==> config.mk <==
export PLATFORM = ihp-sg13g2
export DESIGN_NAME = alu_share_arbiter
export DESIGN_NICKNAME = d
export VERILOG_FILES = /design/src/rtl/alu_share_arbiter.sv
export SDC_FILE = /design/constraint.sdc
export NUM_CORES = 1
export LEC_CHECK = 0
export BUFFER_PORTS_ARGS = -buffer_cell sg13g2_buf_2
export CORE_MARGIN = 35
export CORE_UTILIZATION = 48
export CTS_CLUSTER_SIZE = 4
export DETAILED_ROUTE_END_ITERATION = 7
export GPL_TIMING_DRIVEN = 0
export PLACE_DENSITY = 0.8
export REMOVE_ABC_BUFFERS = 1
export SYNTH_ARGS = -nofsm -noshare
export SYNTH_HDL_FRONTEND = slang
export SYNTH_SLANG_ARGS = --single-unit
==> constraint.sdc <==
create_clock -name clk -period 1 [get_ports clk]
set_clock_uncertainty 0.1 [all_clocks]
set_input_delay 0.15 -clock clk [delete_from_list [all_inputs] [get_ports clk]]
set_output_delay 0.15 -clock clk [all_outputs]
set_load 0.02 [all_outputs]
==> src/rtl/alu_share_arbiter.sv <==
// Round-robin sharing of one combinational 4-bit ALU between two requesters,
// with registered issue/capture and a valid/ready response. Optional: ALU_SHARE_MUL_EN.
module alu_share_arbiter #(
    parameter bit RR_INIT   = 1'b0,
    parameter bit IDLE_ZERO = 1'b1
) (
    input  logic        clk,
    input  logic        rst_n,
    input  logic        req0_valid,
    output logic        req0_ready,
    input  logic [3:0]  req0_a,
    input  logic [3:0]  req0_b,
    input  logic [4:0]  req0_op,
    input  logic        req1_valid,
    output logic        req1_ready,
    input  logic [3:0]  req1_a,
    input  logic [3:0]  req1_b,
    input  logic [4:0]  req1_op,
    output logic [12:0] alu_in,
    input  logic [3:0]  alu_result,
    input  logic        alu_carry,
    output logic        resp_valid,
    input  logic        resp_ready,
    output logic        resp_id,
    output logic [3:0]  resp_result,
    output logic        resp_carry,
    output logic        busy
);

    typedef enum logic [3:0] {
        S_IDLE,
        S_ISSUE,
        S_CAPTURE,
`ifdef ALU_SHARE_MUL_EN
        S_MUL_INIT,
        S_MUL_ISSUE,
        S_MUL_CAPTURE,
        S_MUL_SKIP,
        S_MUL_DONE,
`endif
        S_RESP
    } state_t;

    state_t      state;
    logic        last_grant;
    logic        cur_id;
    logic        grant_id;
    logic        accept;
    logic [12:0] grant_word;

    // NOTE: every signal written in always_comb gets a default first, so no latch is inferred.
    always_comb begin
        grant_id = req1_valid;
        if (req0_valid && req1_valid) begin
            grant_id = ~last_grant;
        end
        accept     = (state == S_IDLE) && (req0_valid || req1_valid);
        grant_word = grant_id ? {req1_a, req1_b, req1_op} : {req0_a, req0_b, req0_op};
    end

    assign req0_ready = accept && !grant_id;
    assign req1_ready = accept && grant_id;

`ifdef ALU_SHARE_MUL_EN
    localparam logic [4:0] OP_ADD = 5'b10000;
    localparam logic [4:0] OP_MUL = 5'b11111;

    logic [3:0] mul_a;
    logic [3:0] mul_b;
    logic [3:0] acc;
    logic [3:0] acc_cur;
    logic [1:0] mul_i;
    logic [1:0] mul_j;
    logic [7:0] mul_shift;
    logic       ovf;
    logic       ovf_cur;
    logic       mul_last;

    // acc_cur/ovf_cur fold in the ALU output on the capture cycle so the next
    // step can be launched on the same edge that captures the previous one.
    always_comb begin
        mul_j     = (state == S_MUL_INIT) ? 2'd0 : mul_i + 2'd1;
        mul_last  = (state != S_MUL_INIT) && (mul_i == 2'd3);
        mul_shift = {4'b0000, mul_a} << mul_j;
        acc_cur   = (state == S_MUL_CAPTURE) ? alu_result : acc;
        ovf_cur   = ovf | ((state == S_MUL_CAPTURE) && alu_carry);
    end
`endif

    // NOTE: sequential state uses non-blocking assignments so every register samples pre-edge values.
    always_ff @(posedge clk or negedge rst_n) begin
        if (!rst_n) begin
            state       <= S_IDLE;
            alu_in      <= '0;
            resp_valid  <= 1'b0;
            resp_id     <= 1'b0;
            resp_result <= '0;
            resp_carry  <= 1'b0;
            busy        <= 1'b0;
            last_grant  <= RR_INIT;
            cur_id      <= 1'b0;
`ifdef ALU_SHARE_MUL_EN
            mul_a       <= '0;
            mul_b       <= '0;
            acc         <= '0;
            ovf         <= 1'b0;
            mul_i       <= '0;
`endif
        end else begin
            case (state)
                S_IDLE: begin
                    if (accept) begin
                        alu_in     <= grant_word;
                        cur_id     <= grant_id;
                        last_grant <= grant_id;
                        busy       <= 1'b1;
`ifdef ALU_SHARE_MUL_EN
                        if (grant_word[4:0] == OP_MUL) begin
                            mul_a <= grant_word[12:9];
                            mul_b <= grant_word[8:5];
                            acc   <= '0;
                            ovf   <= 1'b0;
                            mul_i <= '0;
                            state <= S_MUL_INIT;
                        end else begin
                            state <= S_ISSUE;
                        end
`else
                        state <= S_ISSUE;
`endif
                    end
                end
                S_ISSUE: state <= S_CAPTURE;
                S_CAPTURE: begin
                    resp_result <= alu_result;
                    resp_carry  <= alu_carry;
                    resp_id     <= cur_id;
                    resp_valid  <= 1'b1;
                    if (IDLE_ZERO) begin
                        alu_in <= '0;
                    end
                    state <= S_RESP;
                end
                S_RESP: begin
                    if (resp_ready) begin
                        resp_valid <= 1'b0;
                        busy       <= 1'b0;
                        state      <= S_IDLE;
                    end
                end
`ifdef ALU_SHARE_MUL_EN
                S_MUL_INIT, S_MUL_SKIP, S_MUL_CAPTURE: begin
                    acc <= acc_cur;
                    if (mul_last) begin
                        ovf   <= ovf_cur;
                        state <= S_MUL_DONE;
                    end else if (mul_b[mul_j]) begin
                        // Bits of a pushed past bit 3 by the shift are lost product weight.
                        alu_in <= {acc_cur, mul_shift[3:0], OP_ADD};
                        ovf    <= ovf_cur | (|mul_shift[7:4]);
                        mul_i  <= mul_j;
                        state  <= S_MUL_ISSUE;
                    end else begin
                        ovf   <= ovf_cur;
                        mul_i <= mul_j;
                        state <= S_MUL_SKIP;
                    end
                end
                S_MUL_ISSUE: state <= S_MUL_CAPTURE;
                S_MUL_DONE: begin
                    resp_result <= acc;
                    resp_carry  <= ovf;
                    resp_id     <= cur_id;
                    resp_valid  <= 1'b1;
                    if (IDLE_ZERO) begin
                        alu_in <= '0;
                    end
                    state <= S_RESP;
                end
`endif
                default: state <= S_IDLE;
            endcase
        end
    end

endmodule
After elaboration in Yosys (flattened, before gate mapping) --
Index checks and enable logic that the tools add are counted.
Operators by class: eq/ne operators 5, muxes and demuxes 11, bitwise gates (word level) 1, reductions and logical operators 15
Operators with widths (count):
- two-way mux 13 bit | 2
- case mux 13 bit (2 select lines) | 1
- case mux 4 bit (4 select lines) | 1
- == test 4 x 2 -> 1 bit (second input constant) | 2
- two-way mux 4 bit | 2
- AND reduction 2 bit | 4
- nonzero test 2 bit | 3
- == test 4 x 1 -> 1 bit (second input constant) | 1
- logical AND 1 bit | 4
- zero test 4 bit | 1
- inequality test 2 bit (second input constant) | 2
- case mux 1 bit (2 select lines) | 2
- two-way mux 1 bit | 3
- AND reduction 3 bit | 1
- zero test 1 bit | 1
- logical OR 1 bit | 1
- inverter 1 bit | 1
Word-level totals: bits in registers 26, output and inout port bits 23

Longest topological paths before layout --
Gate-level depths: netlist of the first run.
word-level depth 5, depth in mapped cells 5, depth with buffers taken out 3

Worst setup path after synthesis of the first run --
No wires, ideal clock.
path kind reg2out, start register state[0], end output req0_ready, arrival time 0.664 ns, required time 0.750 ns, path slack 0.086 ns, cell stages (with the launch flop) 5, path buffers 2, cells stage by stage dfrbpq_1 -> buf_8 -> nor2_2 -> buf_8 -> and3_1
On the way: longest elaborated chain between the ends 3
RTL lines:
- start: declaration | RTL line 44 | state_t state;
- start signal: assignment | RTL line 93 | state <= S_IDLE;
- start signal: assignment | RTL line 129 | state <= S_ISSUE;
- start signal: assignment | RTL line 133 | S_ISSUE: state <= S_CAPTURE;
- zero test 4 bit | RTL line 57 | accept = (state == S_IDLE) && (req0_valid || req1_valid);
- logical AND 1 bit | RTL line 57
- logical AND 1 bit | RTL line 61 | assign req0_ready = accept && !grant_id;
- end: declaration | RTL line 10 | output logic req0_ready,
Every way passes these cells.

Worst setup path after layout of the first run --
start register state[1], end output req0_ready
Same word-level chain as after synthesis.

==> summary by stage, run 1 <==
Run status
The flow ran to the end, but the final reports show violations. The final reports fail on negative setup slack.

Final layout
The most common cell after layout, fill and taps aside is buf_2. The number of antenna diodes in the final layout is 0. The final core utilization is 69.7%. Summing all non-filler instances in the final layout gives an area of 0.00305 sq mm. The area growth from synthesis to layout is 35.6%.

The fraction of layout instances using a drive strength above 1 is 43.1%. In the final design database the tool counted 242 nets. In the layout the commonest cells are 69 x buf_2, 26 x nand4_1, 22 x dfrbpq_1.

Critical path
The critical path starts at state[1]. For the worst setup path, the data required time is 750 ps. The worst setup path is captured at an output pin. The critical path goes through nor2_2 > buf_2 > buf_8 > and3_1 > buf_8. The worst register-to-register path begins at state[1]. The worst setup path is launched from a register. The dominant cell type by count on the critical path is buf_8.

The worst setup path is of the register to output pin kind. In this run the worst path has a maximum fanout of 6. Data on the critical path arrives at its endpoint at 860 ps.

The biggest cell delay along the critical path is 220 ps. Grouping stages by cell kind, the critical path spends the most delay in buffers and inverters. The setup slack on the worst flop-to-flop path is -60 ps. The length in cells of the worst reg-to-reg path is 8. On the critical path, the stage with the largest delay is an instance of dfrbpq_2. The total buffers and inverters traversed by the critical path is 3. The endpoint identified for the worst register-to-register timing path is alu_in[4].

Timing
The number of max-slew violations in the final report is 0. Adding up every negative setup slack in the final design gives -348 ps. The setup violation total in the final timing report is 9. The count of final hold-check violations is 0. The relative slew slack is 89.9%. The least setup slack across all paths after layout is -110 ps. Subtracting the final worst setup slack from the clock period gives 1110 ps. The achievable frequency is 0.901 GHz. The final critical path takes up 111% of the cycle. The number of max-fanout violations in the final report is 0. At the pin with the least slew margin, the transition time is 254 ps. Setup repair after global routing could not meet its margin everywhere.

Clocking
CTS built an H-tree with a depth of 2. The number of clock buffers inserted by TritonCTS is 5. The number of buffers between clock root and the deepest sink is 2.

The TritonCTS sink count is 24. CTS placed an instance of buf_2 at the clock tree root. At the later pin of the worst-skew pair, clock insertion delay measures 200 ps. TritonCTS built the clock tree. The clock edge transition at the registers on the reported setup and hold paths is 70 ps.

Logic synthesis
In the post-synthesis netlist, the biggest area contributors are dfrbpq_1 52%, nand4_1 13%, buf_8 8.4%. The number of instances in the synthesized netlist is 116. Of the synthesized area, sequential elements account for 52.3%.

The number of register bits inferred by synthesis is 24. The most used flip-flop cell after synthesis is dfrbpq_1. The number of distinct library cells after synthesis is 18. The combined area of all synthesized cells is 0.00225 sq mm. The biggest area contributor in the post-synthesis netlist is dfrbpq_1. The top cell type's share of synthesized area is 52.3%. The mean instance size in the synthesized netlist is 19.4 sq um. For this run, the number of Yosys warnings is 1.

Worst hold path
The worst hold path terminates at resp_result[0]. The cell count of the worst hold path is 2. The worst hold path belongs to the class input port to register.

The startpoint identified for the worst hold timing path is alu_result[0].

Die
During tapcell insertion the tool placed 0 well taps. The floorplan has 17 rows. Pin placement for this block handled 59 I/O pins. The core area is 0.00438 sq mm. The initial standard-cell utilization of the core is 51.4%. The area enclosed by the die boundary is 0.0192 sq mm.

The die is 138 microns tall. The width of the chip is 138 microns.

Drt
Using the TritonRoute via totals, the vias-per-cell ratio works out to 6.13. The detailed router finished its first iteration with 64 violations. The detail route stage leaves a number of antenna-violating nets equal to 0. Routed signal wires occupy layers up through Metal4. The amount of wire on Metal4 after detailed routing is 246 microns. After detailed routing, the average wire length per cell comes to 33.8 microns. After detailed routing, the number of remaining DRC violations is 0. The vias after detailed routing is 1250. The pre-antenna-repair detailed-routing pass consisted of 4 iterations. The total detailed-routing wirelength is 6900 microns. The detailed router put a total of 3170 microns of wire on Metal2. Detailed routing placed a total of 3480 microns of wire on Metal3.

Run
The max-capacitance violation count is 0.

Global route
The initial antenna violation count is 0. The first global-routing pass estimated 9560 microns of wire. The via count of the first global-routing pass is 1281.

For this run the aggregate overflow at the end of global routing stands at 0. The largest net degree at the start of global routing is 9. In the global route stage, overall resource usage came out at 4.60%.

Place
Routability-driven placement finished with a final weighted congestion of 0.584. The placed instance area is 0.00268 sq mm. In this run the tool buffered the top-level ports with 58 buffer cells. The wire-length estimate of the detail-placed layout is 5470 microns.

OpenSTA, run right after detailed placement, puts the worst setup slack at -481 ps.

Power
For this design the ratio of total power to cell area is 1310 mW/mm^2. The largest voltage drop on the vdd net is 0.0148 V. The overall power of the completed layout is 4.01 mW. The static leakage is 106 nW.
[routing by layer]
| metal | global-route usage, % | up-vias |
|---|---|---|
| Metal1 | - | 631 |
| Metal3 | 8.73 | 51 |
| Metal2 | 9.63 | 568 |
| Metal4 | 0.0686 | 0 |
| Metal5 | 0 | - |
[synthesized netlist by cell type, drive strengths merged (2+ instances only)]
library cell / instances
nand3: 13
buf: 13
mux2: 6
nand4: 26
nand2b: 4
inv: 4
and3: 2
o21ai: 16
a21oi: 3
dfrbpq: 24
[where the power goes]
part / switching, mW / internal, mW
registers: 0.172 / 1.91
clock network: 0.186 / 0.100
logic: 0.856 / 0.784
[worst reg2reg max path, stage by stage, from the launching register on]
cell and delay [ps]:
dfrbpq_2 220, nor2_2 60, buf_2 90, buf_8 70, buf_2 70, buf_8 70, buf_16 70, nand4_1 110
nand3_1 80
[state kept, by name, summed over array words and instances (netlist names)]
signal and cells:
busy 1, resp_result 4, resp_valid 1, alu_in 13, resp_carry 1, state 2
cur_id 1, resp_id 1
[worst max-delay path by stage]
stage | end | slack [ps] | cells after the start
floorplan | req1_ready | -180 | 2
CTS | req0_ready | -230 | 7
global route | req1_ready | -150 | 5
detailed placement | alu_in[4] | -480 | 8
finish | req0_ready | -110 | 5
global placement | req1_ready | -410 | 3
[area by class of cell]
| cell class | instances | area (sq um) |
|---|---|---|
| clock buffer | 5 | 45.4 |
| sequential | 24 | 1180 |
| multi-input combinational | 75 | 818 |
| timing repair buffer | 96 | 987 |
| inverter | 4 | 21.8 |
| fill | 222 | 1330 |
[stage by stage]
step	hold slack [ps]	cells
after detailed placement	188	182
final	42.7	204
after global routing	19.4	204
after CTS	34.6	195
after global placement	188	161
after floorplan	147	103
[cell families (layout without fill, tap and decap cells)]
logic type             count (synthesis)  count (layout)  share of synthesized area, %
buffers and inverters                 17             105                          11.9
and+or+nand+nor                       49              49                          22.9
AOI/OAI and AO/OA                     20              20                          8.14
muxes                                  6               6                          4.84
DFF                                   24              24                          52.3
[repair_timing]
| item | CTS | global route |
|---|---|---|
| setup buffers | 10 | 13 |
| resized for setup | 34 | 10 |
| pin swaps | 17 | 6 |
| hold buffers | 0 | 0 |
| setup endpoints to repair | 24 | 23 |
(Power assumes the default switching activity.)
==> run 2: changes to the inputs <==
- CORE_MARGIN: 35 -> unset
- TNS_END_PERCENT: unset -> 100
==> summary by stage, run 2 (synthesis gave the netlist of run 1 again) <==
Timing
Setup repair after global routing missed its margin: yes (unchanged). The actual transition at the worst max-transition pin is 256 ps (was 254 ps). The relative slew slack is 89.8% (was 89.9%).

The number of max-fanout violations in the final report came to 0 (unchanged). The number of max-slew violations in the final report came to 0 (unchanged). The worst hold slack after final layout is 44.3 ps (was 42.7 ps). The achievable frequency came to 0.880 GHz (was 0.901 GHz).

The setup violation total in the final timing report is 9 (unchanged). The count of final hold-check violations is 0 (unchanged). The clock period minus final worst setup slack came to 1140 ps (was 1110 ps).

The least setup slack across all paths after layout was -136 ps (was -110 ps). The final cycle utilization of the critical path is 114% (was 111%).

Critical path
The critical path launch point type is an input port (was register). Cell-by-cell listing of the critical path: buf_2 > buf_2 > buf_2 > nand2_2 > buf_4 > and3_1 > buf_8 (was nor2_2 > buf_2 > buf_8 > and3_1 > buf_8). The highest net fanout along the worst path was 8 (was 6). The path type of the worst setup path is input port to output pin (was register to output pin). The slowest stage cell on the critical path is buf_2 (was dfrbpq_2). The endpoint required time on the critical path was 750 ps (about the same). The dominant cell type by count on the critical path is buf_2 (was buf_8).

The biggest cell delay along the critical path is 140 ps (was 220 ps). The signal arrival time at the worst endpoint was 890 ps (was 860 ps). The startpoint of the most critical register-to-register path is state[0] (was state[1]). The top cell family by delay on the critical path was buffers and inverters (unchanged). The length in cells of the worst reg-to-reg path is 7 (was 8). The terminus of the critical flop-to-flop path is alu_in[10] (was alu_in[4]).

The kind of end point of the critical path is an output pin (unchanged). The setup slack on the worst flop-to-flop path came to -10 ps (was -60 ps). The total buffers and inverters traversed by the critical path is 5 (was 3).

Place
The total half-perimeter wirelength after legalization and detailed placement is 4330 microns (was 5470 microns). The quantity of I/O buffers inserted on ports is 58 (unchanged). The placed instance area is 0.00268 sq mm (unchanged). The post-placement setup slack was -639 ps (was -481 ps). The weighted congestion at the end of routability-driven global placement was 0.573 (was 0.584).

Worst hold path
The worst min-delay path startpoint is alu_result[1] (was alu_result[0]). The cell count of the worst hold path came to 2 (unchanged). The hold-critical path endpoint is resp_result[1] (was resp_result[0]).

The path class of the lowest-slack min-delay path is input port to register (unchanged).

Run status
Result of the run: finished, violations left (unchanged). Failing checks: negative setup slack (unchanged).

Drt
The wire length per cell after detailed routing is 28.7 microns (was 33.8 microns). The count of antenna-violating nets left after detailed routing is 0 (unchanged). The total DRC errors in the routed layout is 0 (unchanged). The number of DRC violations after detailed-routing iteration 0 is 124 (was 64). The total detailed-routing wirelength is 5820 microns (was 6900 microns). The vias after detailed routing is 1269 (was 1250). The detailed-routing iteration count for the pre-antenna-repair pass is 4 (unchanged). The mean number of vias per cell is 6.25 (was 6.13).

Global route
The via count of the first global-routing pass is 1328 (was 1281). The largest net degree at the start of global routing is 9 (unchanged). The initial antenna violation count is 0 (unchanged). The global-route wire length before repair is 8910 microns (was 9560 microns). The aggregate global-route resource usage is 7.73% (was 4.60%). The aggregate global routing overflow is 0 (unchanged).

Final layout
The most common cell after layout, fill and taps aside was buf_2 (unchanged). Highest-count cells in the layout ignoring fill and taps: 68 x buf_2, 26 x nand4_1, 21 x dfrbpq_1, 21 x buf_1, 16 x o21ai_1 (was 69 x buf_2, 26 x nand4_1, 22 x dfrbpq_1). The layout overhead on the synthesized area is 34.0% (was 35.6%). The count of inserted antenna diode cells is 0 (unchanged). The flip-flop count of the largest register, all copies and words added came to 13 (unchanged).

The final design area excluding fillers came to 0.00302 sq mm (was 0.00305 sq mm). The largest register by flop count is alu_in (unchanged). Largest registers ranked by flip-flop count: alu_in: 13 flops, resp_result: 4 flops, state: 2 flops (unchanged). The fraction of layout instances using a drive strength above 1 is 42.4% (was 43.1%). The net count of the finished layout is 241 (was 242).

Power
The overall power of the completed layout is 3.95 mW (was 4.01 mW). The static leakage is 108 nW (was 106 nW). The total power divided by cell area is 1310 mW/mm^2 (about the same). The largest voltage drop on the vdd net is 0.00783 V (was 0.0148 V).

Clocking
The hold-fix buffer count after cts is 0 (unchanged). The TritonCTS sink count is 24 (unchanged). The number of buffers between clock root and the deepest sink is 2 (unchanged). The number of clock buffers inserted by TritonCTS is 5 (unchanged). The source-to-sink clock delay at the later pin of the worst-skew pair was 190 ps (was 200 ps). The H-tree depth was 2 (unchanged). The root buffer selected by CTS is buf_2 (unchanged). The CTS tree was done (unchanged). The clock edge transition at the registers on the reported setup and hold paths is 60 ps (was 70 ps).

Die
The number of rows in the core area is 17 (unchanged). The initial standard-cell utilization of the core is 51.4% (unchanged). The I/O pin count came to 59 (unchanged). The tap cell instance count is 0 (unchanged). The core area is 0.00438 sq mm (unchanged). The chip height came to 103 microns (was 138 microns). The area enclosed by the die boundary came to 0.0107 sq mm (was 0.0192 sq mm). The width of the chip is 103 microns (was 138 microns).

Run
The max-capacitance violation count is 0 (unchanged).
==> run 2: changes by cell type in the layout (fill, tap and decap cells not counted), sizes merged <==
cell	before	now
buf	101	100
==> run 2: through the flow <==
| stage | utilization (%) | setup TNS [ps] | cells |
|---|---|---|---|
| floorplan | - | -2120 | 103 |
| global placement | 57.8 | -6340 | 161 |
| detailed placement | 61.3 | -9570 | 182 |
| CTS | 68.2 | -2310 | 197 |
| global route | 68.8 | -1250 | 203 |
| finish | 68.8 | -293 | 203 |
==> run 2: worst max path at each step <==
stage          startpoint    endpoint  slack, ps  depth (start not counted)
4_1_cts          state[0]  req0_ready       -250                          7
6_report       req0_valid  req1_ready       -140                          7
3_3_place_gp     state[0]  req1_ready       -420                          3
5_1_grt          state[0]  req0_ready       -200                          5
3_5_place_dp     state[0]  req0_ready       -640                          8
2_1_floorplan    state[0]  req1_ready       -180                          2
==> run 2: what timing repair did <==
| action | CTS | global route |
|---|---|---|
| endpoints found under the setup margin | 24 | 24 |
| pin swaps | 11 | 7 |
| cloned | 0 | 0 |
| gates resized for setup | 30 | 9 |
| setup buffers | 14 | 10 |
==> run 2: layer usage <==
layer	GRT usage (%)	vias up	wire (microns)
Metal5	0	-	27
Metal2	19.4	596	2860
Metal4	0	2	226
Metal3	12.4	43	2710
Metal1	-	628	-
==> run 2: worst register-to-register path: cells and delay by family (launching register included) <==
| kind | cells | stage delay, ps |
|---|---|---|
| buf+inv | 4 | 330 |
| simple gates | 3 | 250 |
| flops | 1 | 210 |
==> run 2: cell type report <==
cell class,count,area [sq um]
Clock buffer,5,45.4
Fill cell,219,1360
Inverter,4,21.8
Multi-Input combinational cell,75,807
Sequential cell,24,1180
Timing Repair Buffer,95,960
==> run 2: power by group <==
part | internal (mW) | switching [mW]
sequential | 1.92 | 0.161
clock | 0.100 | 0.185
combinational | 0.759 | 0.829
total | 2.77 | 1.18
==> run 3: changes to the inputs <==
- CORE_UTILIZATION: 48 -> 26
- GPL_TIMING_DRIVEN: 0 -> unset
- PLACE_DENSITY: 0.8 -> unset
==> summary by stage, run 3 (synthesis gave the netlist of run 1 again) <==
Die
The I/O pin count is 59 (unchanged). The initial standard-cell utilization of the core is 26.8% (was 51.4%). The width of the chip is 128 microns (was 103 microns). The number of rows in the core area is 24 (was 17). The tap cell instance count is 0 (unchanged). The core area is 0.00840 sq mm (was 0.00438 sq mm). The chip height was 128 microns (was 103 microns). The area enclosed by the die boundary is 0.0164 sq mm (was 0.0107 sq mm).

Power
The static leakage came to 354 nW (was 108 nW). The largest voltage drop on the vdd net came to 0.00749 V (was 0.00783 V). The overall power of the completed layout is 3.94 mW (was 3.95 mW).

The total power divided by cell area was 1320 mW/mm^2 (was 1310 mW/mm^2).

Place
The weighted congestion at the end of routability-driven global placement was 0.487 (was 0.573). The quantity of I/O buffers inserted on ports is 58 (unchanged). The total half-perimeter wirelength after legalization and detailed placement came to 4520 microns (was 4330 microns).

Final layout
The count of inserted antenna diode cells is 0 (unchanged). The number of inserted filler cells in the final layout is 567 (was 219). Largest registers ranked by flip-flop count: alu_in: 13 flops, resp_result: 4 flops, state: 2 flops (unchanged). The multi-input combinational cell area came to 807 sq um (unchanged). The largest register by flop count was alu_in (unchanged). Highest-count cells in the layout ignoring fill and taps: 66 x buf_2, 26 x nand4_1, 21 x dfrbpq_1 (was 68 x buf_2, 26 x nand4_1, 21 x dfrbpq_1, 21 x buf_1, 16 x o21ai_1). The net count of the finished layout was 236 (was 241). The flip-flop count of the largest register, all copies and words added is 13 (unchanged). The storage element area is 0.00118 sq mm (unchanged).

The layout overhead on the synthesized area is 32.3% (was 34.0%). The most common cell after layout, fill and taps aside is buf_2 (unchanged). The fraction of layout instances using a drive strength above 1 is 43.9% (was 42.4%).

Clocking
The source-to-sink clock delay at the later pin of the worst-skew pair is 190 ps (about the same). The clock edge transition at the registers on the reported setup and hold paths came to 40 ps (was 60 ps). The CTS tree is done (unchanged).

The root buffer selected by CTS is buf_4 (was buf_2). The H-tree depth is 2 (unchanged). The number of buffers between clock root and the deepest sink is 2 (unchanged).

The TritonCTS sink count is 24 (unchanged). The number of clock buffers inserted by TritonCTS is 5 (unchanged).

Timing
The count of final hold-check violations is 0 (unchanged). Setup repair after global routing missed its margin: yes (unchanged). The final cycle utilization of the critical path is 103% (was 114%). The setup violation total in the final timing report is 2 (was 9). The summed negative setup slack over all endpoints came to -46.4 ps (was -293 ps). The clock period minus final worst setup slack is 1030 ps (was 1140 ps). The number of max-slew violations in the final report is 0 (unchanged). The number of max-fanout violations in the final report came to 0 (unchanged). The achievable frequency is 0.971 GHz (was 0.880 GHz).

The least setup slack across all paths after layout is -29.6 ps (was -136 ps). The relative slew slack is 94.0% (was 89.8%). The actual transition at the worst max-transition pin came to 150 ps (was 256 ps).

Drt
The vias after detailed routing is 1195 (was 1269). The detailed-routing iteration count for the pre-antenna-repair pass came to 4 (unchanged). The count of antenna-violating nets left after detailed routing is 0 (unchanged).

The wire length the detailed router placed on Metal2 was 3250 microns (was 2860 microns). The number of DRC violations after detailed-routing iteration 0 is 56 (was 124). The mean number of vias per cell came to 6.04 (was 6.25).

The wire length on Metal3 is 2130 microns (was 2710 microns). The wire length per cell after detailed routing was 28.4 microns (was 28.7 microns). The amount of wire on Metal4 after detailed routing was 243 microns (was 226 microns). The total detailed-routing wirelength is 5620 microns (was 5820 microns).

The total DRC errors in the routed layout is 0 (unchanged).

Critical path
The slowest stage cell on the critical path is dfrbpq_2 (was buf_2). The dominant cell type by count on the critical path is buf_8 (was buf_2). The kind of end point of the critical path is an output pin (unchanged).

The path type of the worst setup path is register to output pin (was input port to output pin). Cell-by-cell listing of the critical path: nor2_2 > buf_8 > and3_1 > buf_8 (was buf_2 > buf_2 > buf_2 > nand2_2 > buf_4 > and3_1 > buf_8). The highest net fanout along the worst path came to 5 (was 8). The biggest cell delay along the critical path came to 190 ps (was 140 ps).

The signal arrival time at the worst endpoint is 780 ps (was 890 ps). The critical path launch point type is a register (was input port). The endpoint required time on the critical path was 750 ps (about the same).

Global route
The initial antenna violation count is 0 (unchanged). The via count of the first global-routing pass is 1264 (was 1328). The global-route wire length before repair is 8470 microns (was 8910 microns). The aggregate global-route resource usage is 4.78% (was 7.73%).

The largest net degree at the start of global routing is 9 (unchanged). The aggregate global routing overflow is 0 (unchanged).

Run status
Failing checks: negative setup slack (unchanged). Result of the run: finished, violations left (unchanged).

Run
The max-capacitance violation count is 0 (unchanged).

Worst hold path
The path class of the lowest-slack min-delay path is input port to register (unchanged).
[run 3: cell types whose count changed in the layout (fill, tap and decap cells not counted)]
cell	before	now
buf_1	21	15
buf_4	5	8
buf_2	68	66
buf_16	1	0
buf_8	5	6
[run 3: final cells by class]
class	instances	area share, %
Sequential cell	24	39.7
Timing Repair Buffer	90	30.0
Multi-Input combinational cell	75	27.1
Clock buffer	5	2.44
Inverter	4	0.732
[run 3: power breakdown]
| group | switching [mW] | internal [mW] |
|---|---|---|
| combinational | 0.777 | 0.699 |
| clock | 0.195 | 0.184 |
| sequential | 0.162 | 1.93 |
[run 3: layer usage]
layer | vias to the layer above | GRT usage, % | part of all wire [%]
Metal4 | 0 | 0 | 4.3
Metal2 | 526 | 12.8 | 58
Metal1 | 623 | - | -
Metal3 | 46 | 6.98 | 38
Metal5 | - | 0 | 0
[run 3: final timing paths]
path | cells past startpoint | slack, ps | to | startpoint
setup / recovery | 4 | -30 | req1_ready | state[1]
max in group asynchronous | 2 | 500 | alu_in[4] | rst_n
min in group asynchronous | 1 | 100 | resp_result[2] | rst_n
setup reg to reg | 6 | 40 | alu_in[10] | state[1]
hold / removal | 2 | 50 | resp_result[1] | alu_result[1]
hold reg to reg | 2 | 200 | busy | busy
[run 3: critical path: cells and delay by family (launching register included)]
kind,cells,cell delay (ps)
flops,1,190
buf+inv,2,180
simple gates,2,220
[run 3: timing repair]
item / CTS / global route
hold endpoints to repair: 0 / 0
hold buffers: 0 / 0
pin swaps: 2 / 1
setup buffers: 8 / 2
setup endpoints to repair: 2 / 21
gates resized for setup: 7 / 8
[run 3: metrics by stage]
stage | hold slack (ps) | instance area [sq um] | std cells | worst slack [ps] | util (%)
after floorplan | 147 | 2000 | 103 | -181 | -
after global placement | 191 | 2760 | 184 | 34.4 | 32.9
after detailed placement | 193 | 2760 | 184 | 37.1 | 32.9
after CTS | 39.6 | 2940 | 197 | -37.1 | 34.9
after global routing | 33.8 | 2980 | 198 | -75.9 | 35.4
final | 48.1 | 2980 | 198 | -29.6 | 35.4
